<file path="config.mk">
export PLATFORM = asap7
export DESIGN_NAME = rob_wb_arbiter
export DESIGN_NICKNAME = d
export VERILOG_FILES = /design/src/rtl/rob_wb_arbiter_pkg.sv /design/src/rtl/rob_wb_arbiter_rr_pick.sv /design/src/rtl/rob_wb_arbiter.sv
export SDC_FILE = /design/constraint.sdc
export NUM_CORES = 1
export LEC_CHECK = 0
export BUFFER_PORTS_ARGS = -buffer_cell BUFx2_ASAP7_75t_R
export CAP_MARGIN = 10
export CORE_UTILIZATION = 49
export CORNER = TC
export CTS_CLUSTER_DIAMETER = 25
export DETAILED_ROUTE_END_ITERATION = 8
export PLACE_DENSITY = 0.81
export SLEW_MARGIN = 20
export SYNTH_ARGS = -nofsm -noshare
export SYNTH_HDL_FRONTEND = slang
export SYNTH_SLANG_ARGS = --single-unit
</file>
<file path="constraint.sdc">
# times in ps, capacitances in fF
create_clock -name clk -period 400 [get_ports clk]
set_clock_uncertainty 15 [all_clocks]
set_input_delay 40 -clock clk [delete_from_list [all_inputs] [get_ports clk]]
set_output_delay 40 -clock clk [all_outputs]
set_load 1 [all_outputs]
</file>
<file path="src/rtl/rob_wb_arbiter_pkg.sv">
// Shared constants for the ROB writeback arbiter: free field values,
// enable/disable levels and default widths.
package rob_wb_arbiter_pkg;

    localparam int DEF_TAG_W  = 4;
    localparam int DEF_DATA_W = 32;
    localparam int DEF_NAME_W = 5;

    localparam logic [DEF_TAG_W-1:0]  TAG_FREE  = '1;
    localparam logic [DEF_DATA_W-1:0] DATA_FREE = '0;
    localparam logic [DEF_NAME_W-1:0] NAME_FREE = '0;

    localparam logic EN  = 1'b1;
    localparam logic DIS = 1'b0;

endpackage

</file>
<file path="src/rtl/rob_wb_arbiter_rr_pick.sv">
// Circular first-valid finder: scans start, start+1, ... (mod N) and returns
// the first index that is valid and not excluded.
module rob_wb_arbiter_rr_pick
    import rob_wb_arbiter_pkg::*;
#(
    parameter int N     = 4,
    parameter int PTR_W = 2
) (
    input  logic [N-1:0]     valid,
    input  logic [PTR_W-1:0] start,
    input  logic [N-1:0]     excl,
    output logic             found,
    output logic [PTR_W-1:0] idx
);

    always_comb begin
        found = DIS;
        idx   = '0;
        for (int k = 0; k < N; k++) begin
            int j;
            j = int'(start) + k;
            if (j >= N) j = j - N;
            if (!found && valid[j] && !excl[j]) begin
                found = EN;
                idx   = PTR_W'(j);
            end
        end
    end

endmodule

</file>
<file path="src/rtl/rob_wb_arbiter.sv">
// Round-robin writeback arbiter onto ROB ports O and T (1-cycle registered).
// Optional macro ROB_WB_BRANCH_PRIO_EN: requester NUM_REQ-1 always wins port O.
module rob_wb_arbiter
    import rob_wb_arbiter_pkg::*;
#(
    parameter int NUM_REQ = 4,
    parameter int TAG_W   = DEF_TAG_W,
    parameter int DATA_W  = DEF_DATA_W,
    parameter int NAME_W  = DEF_NAME_W
) (
    input  logic                       clk,
    input  logic                       rst,
    input  logic                       rdy,
    input  logic                       flush,
    input  logic [NUM_REQ-1:0]         req_valid,
    output logic [NUM_REQ-1:0]         req_ready,
    input  logic [NUM_REQ*TAG_W-1:0]   req_tag,
    input  logic [NUM_REQ*DATA_W-1:0]  req_data,
    input  logic [NUM_REQ*NAME_W-1:0]  req_name,
    output logic                       wbo_en,
    output logic [TAG_W-1:0]           wbo_tag,
    output logic [DATA_W-1:0]          wbo_data,
    output logic [NAME_W-1:0]          wbo_name,
    output logic                       wbt_en,
    output logic [TAG_W-1:0]           wbt_tag,
    output logic [DATA_W-1:0]          wbt_data,
    output logic [NAME_W-1:0]          wbt_name
);

    localparam int PTR_W = (NUM_REQ > 1) ? $clog2(NUM_REQ) : 1;
    localparam logic [PTR_W-1:0] LAST_IDX = PTR_W'(NUM_REQ - 1);

    localparam logic [TAG_W-1:0]  TAG_FREE_W  = {TAG_W{TAG_FREE[0]}};
    localparam logic [DATA_W-1:0] DATA_FREE_W = {DATA_W{DATA_FREE[0]}};
    localparam logic [NAME_W-1:0] NAME_FREE_W = {NAME_W{NAME_FREE[0]}};

`ifdef ROB_WB_BRANCH_PRIO_EN
    // The branch unit is taken out of the rotation and placed on port O directly.
    localparam logic [NUM_REQ-1:0] BASE_EXCL = NUM_REQ'(1) << (NUM_REQ - 1);
`else
    localparam logic [NUM_REQ-1:0] BASE_EXCL = '0;
`endif

    function automatic logic [PTR_W-1:0] wrap_inc(input logic [PTR_W-1:0] p);
        return (p == LAST_IDX) ? '0 : p + PTR_W'(1);
    endfunction

    function automatic logic [NUM_REQ-1:0] onehot(input logic [PTR_W-1:0] p);
        return NUM_REQ'(1) << p;
    endfunction

    logic [PTR_W-1:0]  rr_ptr_q, rr_ptr_d;
    logic              wbo_en_q, wbo_en_d, wbt_en_q, wbt_en_d;
    logic [TAG_W-1:0]  wbo_tag_q, wbo_tag_d, wbt_tag_q, wbt_tag_d;
    logic [DATA_W-1:0] wbo_data_q, wbo_data_d, wbt_data_q, wbt_data_d;
    logic [NAME_W-1:0] wbo_name_q, wbo_name_d, wbt_name_q, wbt_name_d;

    logic              a_found, b_found;
    logic [PTR_W-1:0]  a_idx, b_idx;
    logic              g0_found, g1_found;
    logic [PTR_W-1:0]  g0_idx, g1_idx, rr_last;

    rob_wb_arbiter_rr_pick #(.N(NUM_REQ), .PTR_W(PTR_W)) u_pick_a (
        .valid (req_valid),
        .start (rr_ptr_q),
        .excl  (BASE_EXCL),
        .found (a_found),
        .idx   (a_idx)
    );

    rob_wb_arbiter_rr_pick #(.N(NUM_REQ), .PTR_W(PTR_W)) u_pick_b (
        .valid (req_valid),
        .start (wrap_inc(a_idx)),
        .excl  (BASE_EXCL | onehot(a_idx)),
        .found (b_found),
        .idx   (b_idx)
    );

    always_comb begin
        g0_found = a_found;
        g0_idx   = a_idx;
        g1_found = b_found;
        g1_idx   = b_idx;
        rr_last  = b_found ? b_idx : a_idx;
`ifdef ROB_WB_BRANCH_PRIO_EN
        if (req_valid[NUM_REQ-1]) begin
            g0_found = EN;
            g0_idx   = LAST_IDX;
            g1_found = a_found;
            g1_idx   = a_idx;
            rr_last  = a_idx;
        end
`endif
    end

    always_comb begin
        req_ready = '0;
        if (rdy && !flush) begin
            if (g0_found) req_ready = req_ready | onehot(g0_idx);
            if (g1_found) req_ready = req_ready | onehot(g1_idx);
        end
    end

    always_comb begin
        rr_ptr_d   = rr_ptr_q;
        wbo_en_d   = wbo_en_q;
        wbo_tag_d  = wbo_tag_q;
        wbo_data_d = wbo_data_q;
        wbo_name_d = wbo_name_q;
        wbt_en_d   = wbt_en_q;
        wbt_tag_d  = wbt_tag_q;
        wbt_data_d = wbt_data_q;
        wbt_name_d = wbt_name_q;
        if (rdy) begin
            if (flush) begin
                rr_ptr_d   = '0;
                wbo_en_d   = DIS;
                wbo_tag_d  = TAG_FREE_W;
                wbo_data_d = DATA_FREE_W;
                wbo_name_d = NAME_FREE_W;
                wbt_en_d   = DIS;
                wbt_tag_d  = TAG_FREE_W;
                wbt_data_d = DATA_FREE_W;
                wbt_name_d = NAME_FREE_W;
            end else begin
                // a_found is exactly "some non-branch requester was granted"
                if (a_found) rr_ptr_d = wrap_inc(rr_last);
                wbo_en_d   = g0_found;
                wbo_tag_d  = g0_found ? req_tag[int'(g0_idx)*TAG_W +: TAG_W]    : TAG_FREE_W;
                wbo_data_d = g0_found ? req_data[int'(g0_idx)*DATA_W +: DATA_W] : DATA_FREE_W;
                wbo_name_d = g0_found ? req_name[int'(g0_idx)*NAME_W +: NAME_W] : NAME_FREE_W;
                wbt_en_d   = g1_found;
                wbt_tag_d  = g1_found ? req_tag[int'(g1_idx)*TAG_W +: TAG_W]    : TAG_FREE_W;
                wbt_data_d = g1_found ? req_data[int'(g1_idx)*DATA_W +: DATA_W] : DATA_FREE_W;
                wbt_name_d = g1_found ? req_name[int'(g1_idx)*NAME_W +: NAME_W] : NAME_FREE_W;
            end
        end
    end

    always_ff @(posedge clk or posedge rst) begin
        if (rst) begin
            rr_ptr_q   <= '0;
            wbo_en_q   <= DIS;
            wbo_tag_q  <= TAG_FREE_W;
            wbo_data_q <= DATA_FREE_W;
            wbo_name_q <= NAME_FREE_W;
            wbt_en_q   <= DIS;
            wbt_tag_q  <= TAG_FREE_W;
            wbt_data_q <= DATA_FREE_W;
            wbt_name_q <= NAME_FREE_W;
        end else begin
            rr_ptr_q   <= rr_ptr_d;
            wbo_en_q   <= wbo_en_d;
            wbo_tag_q  <= wbo_tag_d;
            wbo_data_q <= wbo_data_d;
            wbo_name_q <= wbo_name_d;
            wbt_en_q   <= wbt_en_d;
            wbt_tag_q  <= wbt_tag_d;
            wbt_data_q <= wbt_data_d;
            wbt_name_q <= wbt_name_d;
        end
    end

    assign wbo_en   = wbo_en_q;
    assign wbo_tag  = wbo_tag_q;
    assign wbo_data = wbo_data_q;
    assign wbo_name = wbo_name_q;
    assign wbt_en   = wbt_en_q;
    assign wbt_tag  = wbt_tag_q;
    assign wbt_data = wbt_data_q;
    assign wbt_name = wbt_name_q;

endmodule
</file>
==> flow_summary.toml, run 1 <==
[global_route]
track_usage_pct = 13.4
overflow = 0
grt_pass1_vias = 9785
grt_max_degree = 67
grt_pass1_wl_um = 5120

[final_layout]
finish.utilization_pct = 61.6
num_antenna_cells = 0
finalNetCount = 1416
layout-drive-gt1-share_pct = 49.0
syn_to_final_growth_pct = 22.1
postLayoutCellArea_um2 = 138

[clock_tree]
cts_tree = "done"
insertion_delay_ps = 67
cts_root_buffer = "BUFx4"
numCtsBuffers = 9
cts_sinks = 86
path_clk_slew_ps = 28
cts_buffer_depth = 2
htreeDepth = 3

[sta]
fmax_ghz = 2.45
setup_ws_ps = -8.03
relSlewSlack_pct = 24.1
slew_violations = 0
holdWs_ps = 2.58
rsz0062_at_grt = "true"
finalHoldViolCount = 0
worst_pin_slew_ps = 243
setup_viol = 6
finalCriticalPeriod_ps = 408
fin_crit_sh_pct = 102

[logic_synthesis]
ys_types = 33
synth.avg_cell_area_um2 = 0.122
syn_area_um2 = 113
ys_ff_latch = 86
ys_seq_area_share_pct = 28.8
async_flop_share_pct = 100
ys.flop_type = "DFFASRHQNx1"
yosysWarnings = 1
syn_inst = 931

[worst_setup_path]
critPathLaunchType = "flip-flop"
arrival_ps = 353
crit_type = "flip-flop to output port"
worstPathMaxFanout = 4
worstSetupEndpointType = "output port"
worstPathRequired_ps = 345

[die]
dieArea_um2 = 296
die_x_um = 17.2
die_h_um = 17.2
design.core.area_um2 = 225
start_util_pct = 50.4
rows = 55
ios = 260

[placed_design]
dp_hpwl_um = 2400
dp_slack_ps = 37.3
place_area_um2 = 135
portBuffers = 259
finalWeightedCongestion = 0.579

[drt]
via_count = 10800
dr.pass1.iters = 4
drtAntennaViolNets = 0
wl_um = 3380
drt_iter0_markers = 219
vias_per_cell = 7.93
drc = 0
wl_per_cell_um = 2.49

[run]
drv_cap = 0

[power_and_ir_drop]
power_mw = 0.885
cellLeakagePower_nw = 109
irDropWorstVdd_mv = 2.00
powerDensity_nw_per_um2 = 6410

[min_path]
hp-class = "input pin to asynchronous set/reset pin"

[run_status]
status = "finished with violations"
violations = "setup timing"
==> synth_stat cells (2+ instances only) <==
cell type / number / share of area [%]
AND2x2: 169 / 13
AND3x1: 11 / 0.85
AND4x1: 114 / 10
AO21x1: 15 / 1.2
AO221x1: 6 / 0.77
AO32x1: 42 / 4.3
AOI211x1: 2 / 0.31
AOI221x1: 2 / 0.36
BUFx2: 78 / 5.0
BUFx3: 12 / 0.93
BUFx6f: 6 / 0.77
DFFASRHQNx1: 86 / 29
INVx1: 96 / 3.7
MAJx2: 2 / 0.23
NAND2x1: 15 / 1.2
NOR2x1: 41 / 3.2
OA211x2: 4 / 0.41
OA21x2: 53 / 4.8
OA31x2: 44 / 8.5
OAI21x1: 5 / 0.52
OR2x2: 2 / 0.15
OR3x1: 77 / 6.0
OR4x1: 39 / 3.5
==> cell families (layout without fill, tap and decap cells) <==
logic type,count (synthesis),after routing,synth area share [%]
other cells,1,86,0.0386
buf+inv,194,426,10.8
fa+ha+maj,2,2,0.232
simple gates,471,471,38.5
flops,86,86,28.8
compound gates,177,177,21.6
==> worst paths after layout <==
kind | cells past startpoint | slack (ps) | start | endpoint
worst max-delay path | 8 | -8 | rr_ptr_q[0]$_DFFE_PP0P_ | req_ready[3]
worst min register to register | 2 | 51 | wbo_data[21]$_DFFE_PP0P_ | wbo_data[21]$_DFFE_PP0P_
worst max register to register | 9 | -5 | rr_ptr_q[0]$_DFFE_PP0P_ | wbt_data[2]$_DFFE_PP0P_
max in group asynchronous | 2 | 248 | rst | wbt_tag[3]$_DFFE_PP1P_
min in group clk | 4 | 3 | flush | rr_ptr_q[1]$_DFFE_PP0P_
worst min-delay path | 2 | 3 | rst | wbo_data[20]$_DFFE_PP0P_
==> cells in the final DEF, fill, tap and decap left out, types with 36 or more instances in the layout <==
cell and n:
BUFx3 36, NOR2x1 41, AND2x2 167, TIEHIx1 86, OA21x2 53, AO32x1 42
OA31x2 44, INVx1 94, BUFx2 268, OR3x1 77, DFFASRHQNx1 86, AND4x1 114
OR4x1 39
==> per-layer routing <==
layer	global-route usage [%]	wire length [µm]
M7	0	0
M6	0	0
M5	5.17	192
M4	4.50	531
M3	26.5	1610
M2	29.7	1050
==> worst max-delay path, cell delays in order, from the launching register on <==
cell and delay (ps):
DFFASRHQNx1 66, BUFx3 29, AND2x4 23, AO32x1 36, OA21x2 32, OR3x1 35
AND2x2 22, OA21x2 24, BUFx3 18
==> final cells by class <==
type,instances,area [µm²]
timing repair buffer,315,24.4
clock buffer,11,1.06
clock inverter,4,0.292
fill,1243,86.3
tap,110,3.21
multi-input combinational,650,68.6
tie,86,3.76
sequential,86,32.6
inverter,96,4.24
==> where the power goes <==
part           switching (mW)  internal [mW]  leakage (nW)  total (mW)
registers              0.0218          0.240          13.8       0.262
logic                   0.243          0.239          93.9       0.482
clock network          0.0918         0.0497          1.52       0.142
==> timing repair <==
item                       CTS  global route
pin swaps                    5             5
setup buffers                9             3
setup endpoints to repair    3             3
hold buffers                 8             0
resized for setup            5             4
hold endpoints to repair     5             0
cloned                       1             0
==> through the flow <==
| stage | cells | TNS, ps |
|---|---|---|
| 6_report | 1358 | -19.4 |
| 5_1_grt | 1358 | -41.9 |
| 4_1_cts | 1355 | 0 |
| 3_5_place_dp | 1322 | 0 |
| 3_3_place_gp | 1322 | 0 |
| 2_1_floorplan | 1016 | 0 |
==> state kept, by name, summed over array words and instances (netlist names) <==
register  cells
rr_ptr_q      2
wbo_data     32
wbo_en        1
wbo_name      5
wbo_tag       4
wbt_data     32
wbt_en        1
wbt_name      5
wbt_tag       4
Note: power is estimated with default switching activity, not from simulation.
==> run 2: changes to the inputs <==
- GPL_ROUTABILITY_DRIVEN: default -> 0
- RECOVER_POWER: default -> 25
==> run 2 against run 1 <==
Net effect:
- global-route usage unchanged
- critical path depth unchanged
- clock power about the same
- largest power group unchanged
- final cell count unchanged
- non-clock buffer count unchanged
- via count about the same
- die area unchanged
- utilization about the same
- wire length unchanged
- first-iteration DRC count unchanged
- the run ends with capacitance limit, slew limit, setup timing unresolved
- fmax unchanged
- sequential cell count unchanged
==> flow_summary.toml, run 2 (same netlist as run 1, synthesis figures left out) <==
[placed_design]
dp_hpwl_um = 2400
dp.cells = 1322
portBuffers = 259

[sta]
relSlewSlack_pct = -102
slew_violations = 67
setup_viol = 6
finalCriticalPeriod_ps = 408
fin_crit_sh_pct = 102
worst_pin_slew_ps = 646
finalHoldViolCount = 0
rsz0062_at_grt = "true"
fmax_ghz = 2.45
setup_ws_ps = -8.03

[drt]
drc = 0
via_count = 10800
drtAntennaViolNets = 0
wl_per_cell_um = 2.49
wl_m2_um = 1050
m3_length_um = 1610
wl_m4_um = 531
drt_iter0_markers = 219
vias_per_cell = 7.93
dr.pass1.iters = 4
wl_um = 3380

[worst_setup_path]
critPathLaunchType = "flip-flop"
worstSetupEndpointType = "output port"
r2r_slack_ps = -5
r2r_end = "wbt_data[2]$_DFFE_PP0P_"
r2r_start = "rr_ptr_q[0]$_DFFE_PP0P_"
worstPathMaxFanout = 4
worstPathRequired_ps = 345
arrival_ps = 353
ff2ff_path_depth = 9
crit_type = "flip-flop to output port"

[die]
start_util_pct = 50.4
design.core.area_um2 = 225
ios = 260
die_h_um = 17.2
die_x_um = 17.2
dieArea_um2 = 296
rows = 55

[clock_tree]
cts_root_buffer = "BUFx4"
numCtsBuffers = 9
cts_sinks = 86
cts_buffer_depth = 2
insertion_delay_ps = 67
cts_tree = "done"
htreeDepth = 3
path_clk_slew_ps = 28

[final_layout]
syn_to_final_growth_pct = 22.1
num_antenna_cells = 0
instances_no_fill = 1358
fillers = 1244
layout-drive-gt1-share_pct = 48.9
finish.utilization_pct = 61.5
final_common_cell = "BUFx2"
layout_common_cells = "BUFx2 (268), AND2x2 (167), AND4x1 (114)"
finalNetCount = 1416

[global_route]
overflow = 0
grt_pass1_wl_um = 5120
track_usage_pct = 13.4
grt_max_degree = 67
grt_pass1_vias = 9785

[power_and_ir_drop]
irDropWorstVdd_mv = 2.00
powerDensity_nw_per_um2 = 6410
cellLeakagePower_nw = 109

[run_status]
violations = "capacitance limit, slew limit, setup timing"
status = "finished with violations"

[min_path]
min_path_cells = 4
hp-class = "input pin to flip-flop"
hold_path.startpoint = "flush"
whs_endpoint = "rr_ptr_q[1]$_DFFE_PP0P_"

[run]
drv_cap = 1
-- run 2: power breakdown --
part	total, mW	switching (mW)	internal, mW
logic	0.482	0.243	0.239
registers	0.262	0.0218	0.240
clock network	0.142	0.0918	0.0497
total	0.886	0.357	0.529
-- run 2: metal layers --
metal  GRT usage [%]  vias up  share of wire, %
M7                 0        -                 0
M6                 0        0                 0
M5              5.17        0               5.7
M4              4.50      190                16
M3              26.5     1117                48
M2              29.7     5585                31
M1                 -     3871                 -
-- run 2: stage by stage --
stage	setup slack, ps	cell area [µm²]	setup TNS (ps)	hold WS, ps	power [mW]
after floorplan	4.54	117	0	37.7	0.616
after global placement	36.6	135	0	52.2	0.726
after detailed placement	37.3	135	0	52.7	0.730
after CTS	0.655	138	0	1.21	0.877
after global routing	-17.2	138	-41.9	0.212	0.912
final	-8.03	138	-19.4	2.71	0.886
-- run 2: worst max-delay path by stage --
stage / slack [ps] / start / endpoint / depth (start not counted)
floorplan: 5 / rst / wbo_tag[0]$_DFFE_PP1P_ / 1
global placement: 37 / rr_ptr_q[1]$_DFFE_PP0P_ / wbo_data[30]$_DFFE_PP0P_ / 7
detailed placement: 37 / rr_ptr_q[1]$_DFFE_PP0P_ / wbo_data[30]$_DFFE_PP0P_ / 7
CTS: 0.7 / rr_ptr_q[0]$_DFFE_PP0P_ / req_ready[3] / 8
global route: -17 / rr_ptr_q[0]$_DFFE_PP0P_ / req_ready[3] / 8
finish: -8 / rr_ptr_q[0]$_DFFE_PP0P_ / req_ready[3] / 8
-- run 2: cell type report --
cell class	count	area, µm²	area share (%)
Sequential cell	86	32.6	23.6
Inverter	96	4.21	3.05
Tap cell	110	3.21	2.32
Clock inverter	4	0.292	0.211
Clock buffer	11	1.06	0.770
Timing Repair Buffer	315	24.4	17.7
Multi-Input combinational cell	650	68.6	49.7
Tie cell	86	3.76	2.72
-- run 2: worst max-delay path, stage by stage (launching register included) --
cell and delay, ps:
DFFASRHQNx1 66, BUFx3 29, AND2x4 23, AO32x1 36, OA21x2 32, OR3x1 35
AND2x2 22, OA21x2 24, BUFx3 18
-- run 2: timing repair --
item / in CTS / in global routing
gates resized for setup: 5 / 4
setup endpoints to repair: 3 / 3
endpoints found under the hold margin: 5 / 0
hold buffers: 8 / 0
setup buffers: 9 / 3
gates cloned: 1 / 0
pin swaps: 5 / 5
==> run 3: changes to the inputs <==
- CORE_UTILIZATION: 49 -> 48
- PLACE_DENSITY: 0.81 -> 0.8
- SYNTH_HIERARCHICAL: default -> 1
- SYNTH_MINIMUM_KEEP_SIZE: default -> 0
==> run 3 against run 2 <==
Net effect:
- the run ends with slew limit, setup timing unresolved
- combinational power grew 36%
- die area down 4.6%
- non-clock buffer count is 32 higher
- critical path depth increased by 7
- fmax is 22% lower
- clock power barely moved
- sequential share of layout area down 0.54 points
- via count decreased by 6.0%
- hold slack improved by 6.1 ps
- global-route usage fell by 0.48 points
- design area is 2.4% higher
- first-iteration DRC count fell by 33%
- critical path type unchanged
==> flow_summary.toml, run 3 <==
[global_route]
grt_max_degree = 78
grt_pass1_vias = 9274
overflow = 0
track_usage_pct = 12.9
grt_pass1_wl_um = 4680

[logic_synthesis]
synth_commonest_cells = "INVx1 (214), NAND2x1 (159), OA211x2 (157)"
syn_inst = 935
yosysMostFrequentCell = "INVx1"
yosysTopAreaCellShare_pct = 31.0
synth.avg_cell_area_um2 = 0.112
ys_types = 31
ys_seq_area_share_pct = 31.0
async_flop_share_pct = 100
ys_ff_latch = 86
ys.flop_type = "DFFASRHQNx1"
yosysWarnings = 34
yosysTopAreaCell = "DFFASRHQNx1"
synthTopCellsByArea = "DFFASRHQNx1 (31%), OA211x2 (17%), NAND2x1 (13%)"
syn_area_um2 = 105

[worst_setup_path]
crit_type = "flip-flop to output port"
worstSetupEndpointType = "output port"
r2r_end = "wbt_data[30]$_DFFE_PP0P_"
slowest_delay_ps = 69
slowest_stage = "DFFASRHQNx1"
arrival_ps = 471
crit_start = "rr_ptr_q[1]$_DFFE_PP0P_"
critPathLaunchType = "flip-flop"
worstSetupEndpoint = "req_ready[0]"
path_buf_inv = 6
ff2ff_path_depth = 17
r2r_slack_ps = -119
worstPathRequired_ps = 345
path_cells = "INVx2 > OR3x1 > AO21x1 > AND4x2 > INVx4 > AND2x4 > OR2x6 > OR3x1 > AO21x1 > AND4x2 > BUFx6f > BUFx12f > OA33x2 > INVx2 > BUFx3"
worstPathMaxFanout = 5
worst-path-stages = 15
r2r_start = "rr_ptr_q[1]$_DFFE_PP0P_"
critical-path-top-delay-family = "simple AND/OR/NAND/NOR gates"

[power_and_ir_drop]
p_int_mw = 0.647
cellLeakagePower_nw = 111
irDropWorstVdd_mv = 2.29
clock_power_share_pct = 13.5
p_switching_mw = 0.428
powerDensity_nw_per_um2 = 7600
switching_share_pct = 39.8
sequentialPowerShare_pct = 25.6
pwr-share-comb_pct = 60.9

[final_layout]
finalNetCount = 1483
finish.utilization_pct = 65.8
syn_to_final_growth_pct = 34.6
instances_no_fill = 1423
num_antenna_cells = 0
layout-drive-gt1-share_pct = 43.1
final_common_cell = "BUFx2"
postLayoutCellArea_um2 = 141
fillers = 1174
layout_common_cells = "BUFx2 (263), INVx1 (210), OA211x2 (157)"

[placed_design]
place_area_um2 = 131
dp.cells = 1366
portBuffers = 259
dp_hpwl_um = 2110

[drt]
drt_iter0_markers = 146
vias_per_cell = 7.11
drtAntennaViolNets = 0
m3_length_um = 1490
wl_per_cell_um = 2.19
dr.pass1.iters = 4
wl_m4_um = 482
drc = 0
wl_um = 3110
via_count = 10100
wl_m2_um = 983

[clock_tree]
cts_buffer_depth = 2
htreeDepth = 3
numCtsBuffers = 9
path_clk_slew_ps = 30
insertion_delay_ps = 65
cts_sinks = 86
cts_tree = "done"
cts_root_buffer = "BUFx4"

[run]
drv_cap = 0

[die]
rows = 54
design.core.area_um2 = 215
die_h_um = 16.8
ios = 260
start_util_pct = 48.9
die_x_um = 16.8
dieArea_um2 = 282

[sta]
fmax_ghz = 1.90
setup_ws_ps = -126
fin_crit_sh_pct = 132
relSlewSlack_pct = -31.3
slew_violations = 40
finalHoldViolCount = 0
worst_pin_slew_ps = 420
setup_viol = 59
tns_ps = -5006
finalCriticalPeriod_ps = 526
rsz0062_at_grt = "true"

[run_status]
violations = "slew limit, setup timing"
status = "finished with violations"

[min_path]
hp-class = "input pin to flip-flop"
-- run 3: cell types whose count changed after synthesis, moves of 44 or more --
cell	before	now
OA21x2	53	4
OAI21x1	5	78
INVx1	96	214
AND4x1	114	0
OA211x2	4	157
NAND2x1	15	159
OA31x2	44	0
AND2x2	169	8
-- run 3: worst min path at each step --
stage	startpoint	to	slack [ps]	depth (start not counted)
2_1_floorplan	wbo_tag[1]$_DFFE_PP1P_	wbo_tag[1]$_DFFE_PP1P_	40	1
3_3_place_gp	wbt_data[3]$_DFFE_PP0P_	wbt_data[3]$_DFFE_PP0P_	42	1
3_5_place_dp	wbo_data[8]$_DFFE_PP0P_	wbo_data[8]$_DFFE_PP0P_	42	1
4_1_cts	flush	rr_ptr_q[1]$_DFFE_PP0P_	6	4
5_1_grt	req_tag[5]	wbo_tag[1]$_DFFE_PP1P_	5	5
6_report	req_data[87]	wbt_data[23]$_DFFE_PP0P_	9	5
-- run 3: area by class of cell --
cell class                 instances  area [µm²]  share of cell area (%)
tap                              108        3.15                    2.23
timing repair inverter             3       0.306                   0.216
clock inverter                     5       0.437                   0.309
inverter                         224        10.1                    7.16
clock buffer                      10       0.991                   0.701
timing repair buffer             347        32.9                    23.2
tie                               93        4.07                    2.88
multi-input combinational        547        56.9                    40.2
sequential                        86        32.6                    23.1
-- run 3: layer usage --
layer  up-vias  part of all wire (%)  global-route usage (%)
M6           0                     0                       0
M5           2                   4.9                    4.26
M7           -                     0                       0
M4         163                    15                    4.51
M1        3718                     -                       -
M2        5267                    32                    27.8
M3         963                    48                    26.6
-- run 3: stage by stage --
stage | hold WS (ps) | power [mW] | setup WS, ps
final | 8.82 | 1.07 | -126
after global placement | 41.6 | 0.808 | -74.9
after global routing | 4.86 | 1.11 | -142
after floorplan | 40.2 | 0.702 | -109
after CTS | 6.12 | 1.03 | -129
after detailed placement | 41.8 | 0.814 | -82.9
-- run 3: kinds of logic after synthesis --
group	count (synthesis)	share of synthesized area, %
other	2	0.0832
XOR/XNOR	1	0.153
AND/OR/NAND/NOR	269	22.6
buffers and inverters	300	15.6
AO/OA/AOI/OAI	277	30.6
flip-flops	86	31.0
-- run 3: tightest hold or removal path, cell delays in order --
cell	delay (ps)
BUFx2	16
INVx1	7
OA211x2	23
OR3x1	16
OAI21x1	7
-- run 3: what timing repair did --
item / in CTS / in global routing
setup buffers: 12 / 8
endpoints found under the hold margin: 38 / 0
cloned: 15 / 4
endpoints found under the setup margin: 80 / 84
gates resized for setup: 76 / 31
pin swaps: 16 / 26
hold buffers: 5 / 0
-- run 3: power groups by stage --
stage               sequential, mW  combinational [mW]  clock (mW)
global placement             0.280               0.528           0
detailed placement           0.281               0.533           0
CTS                          0.275               0.612       0.145
finish                       0.275               0.654       0.145
floorplan                    0.276               0.426           0
global route                 0.278               0.678       0.154
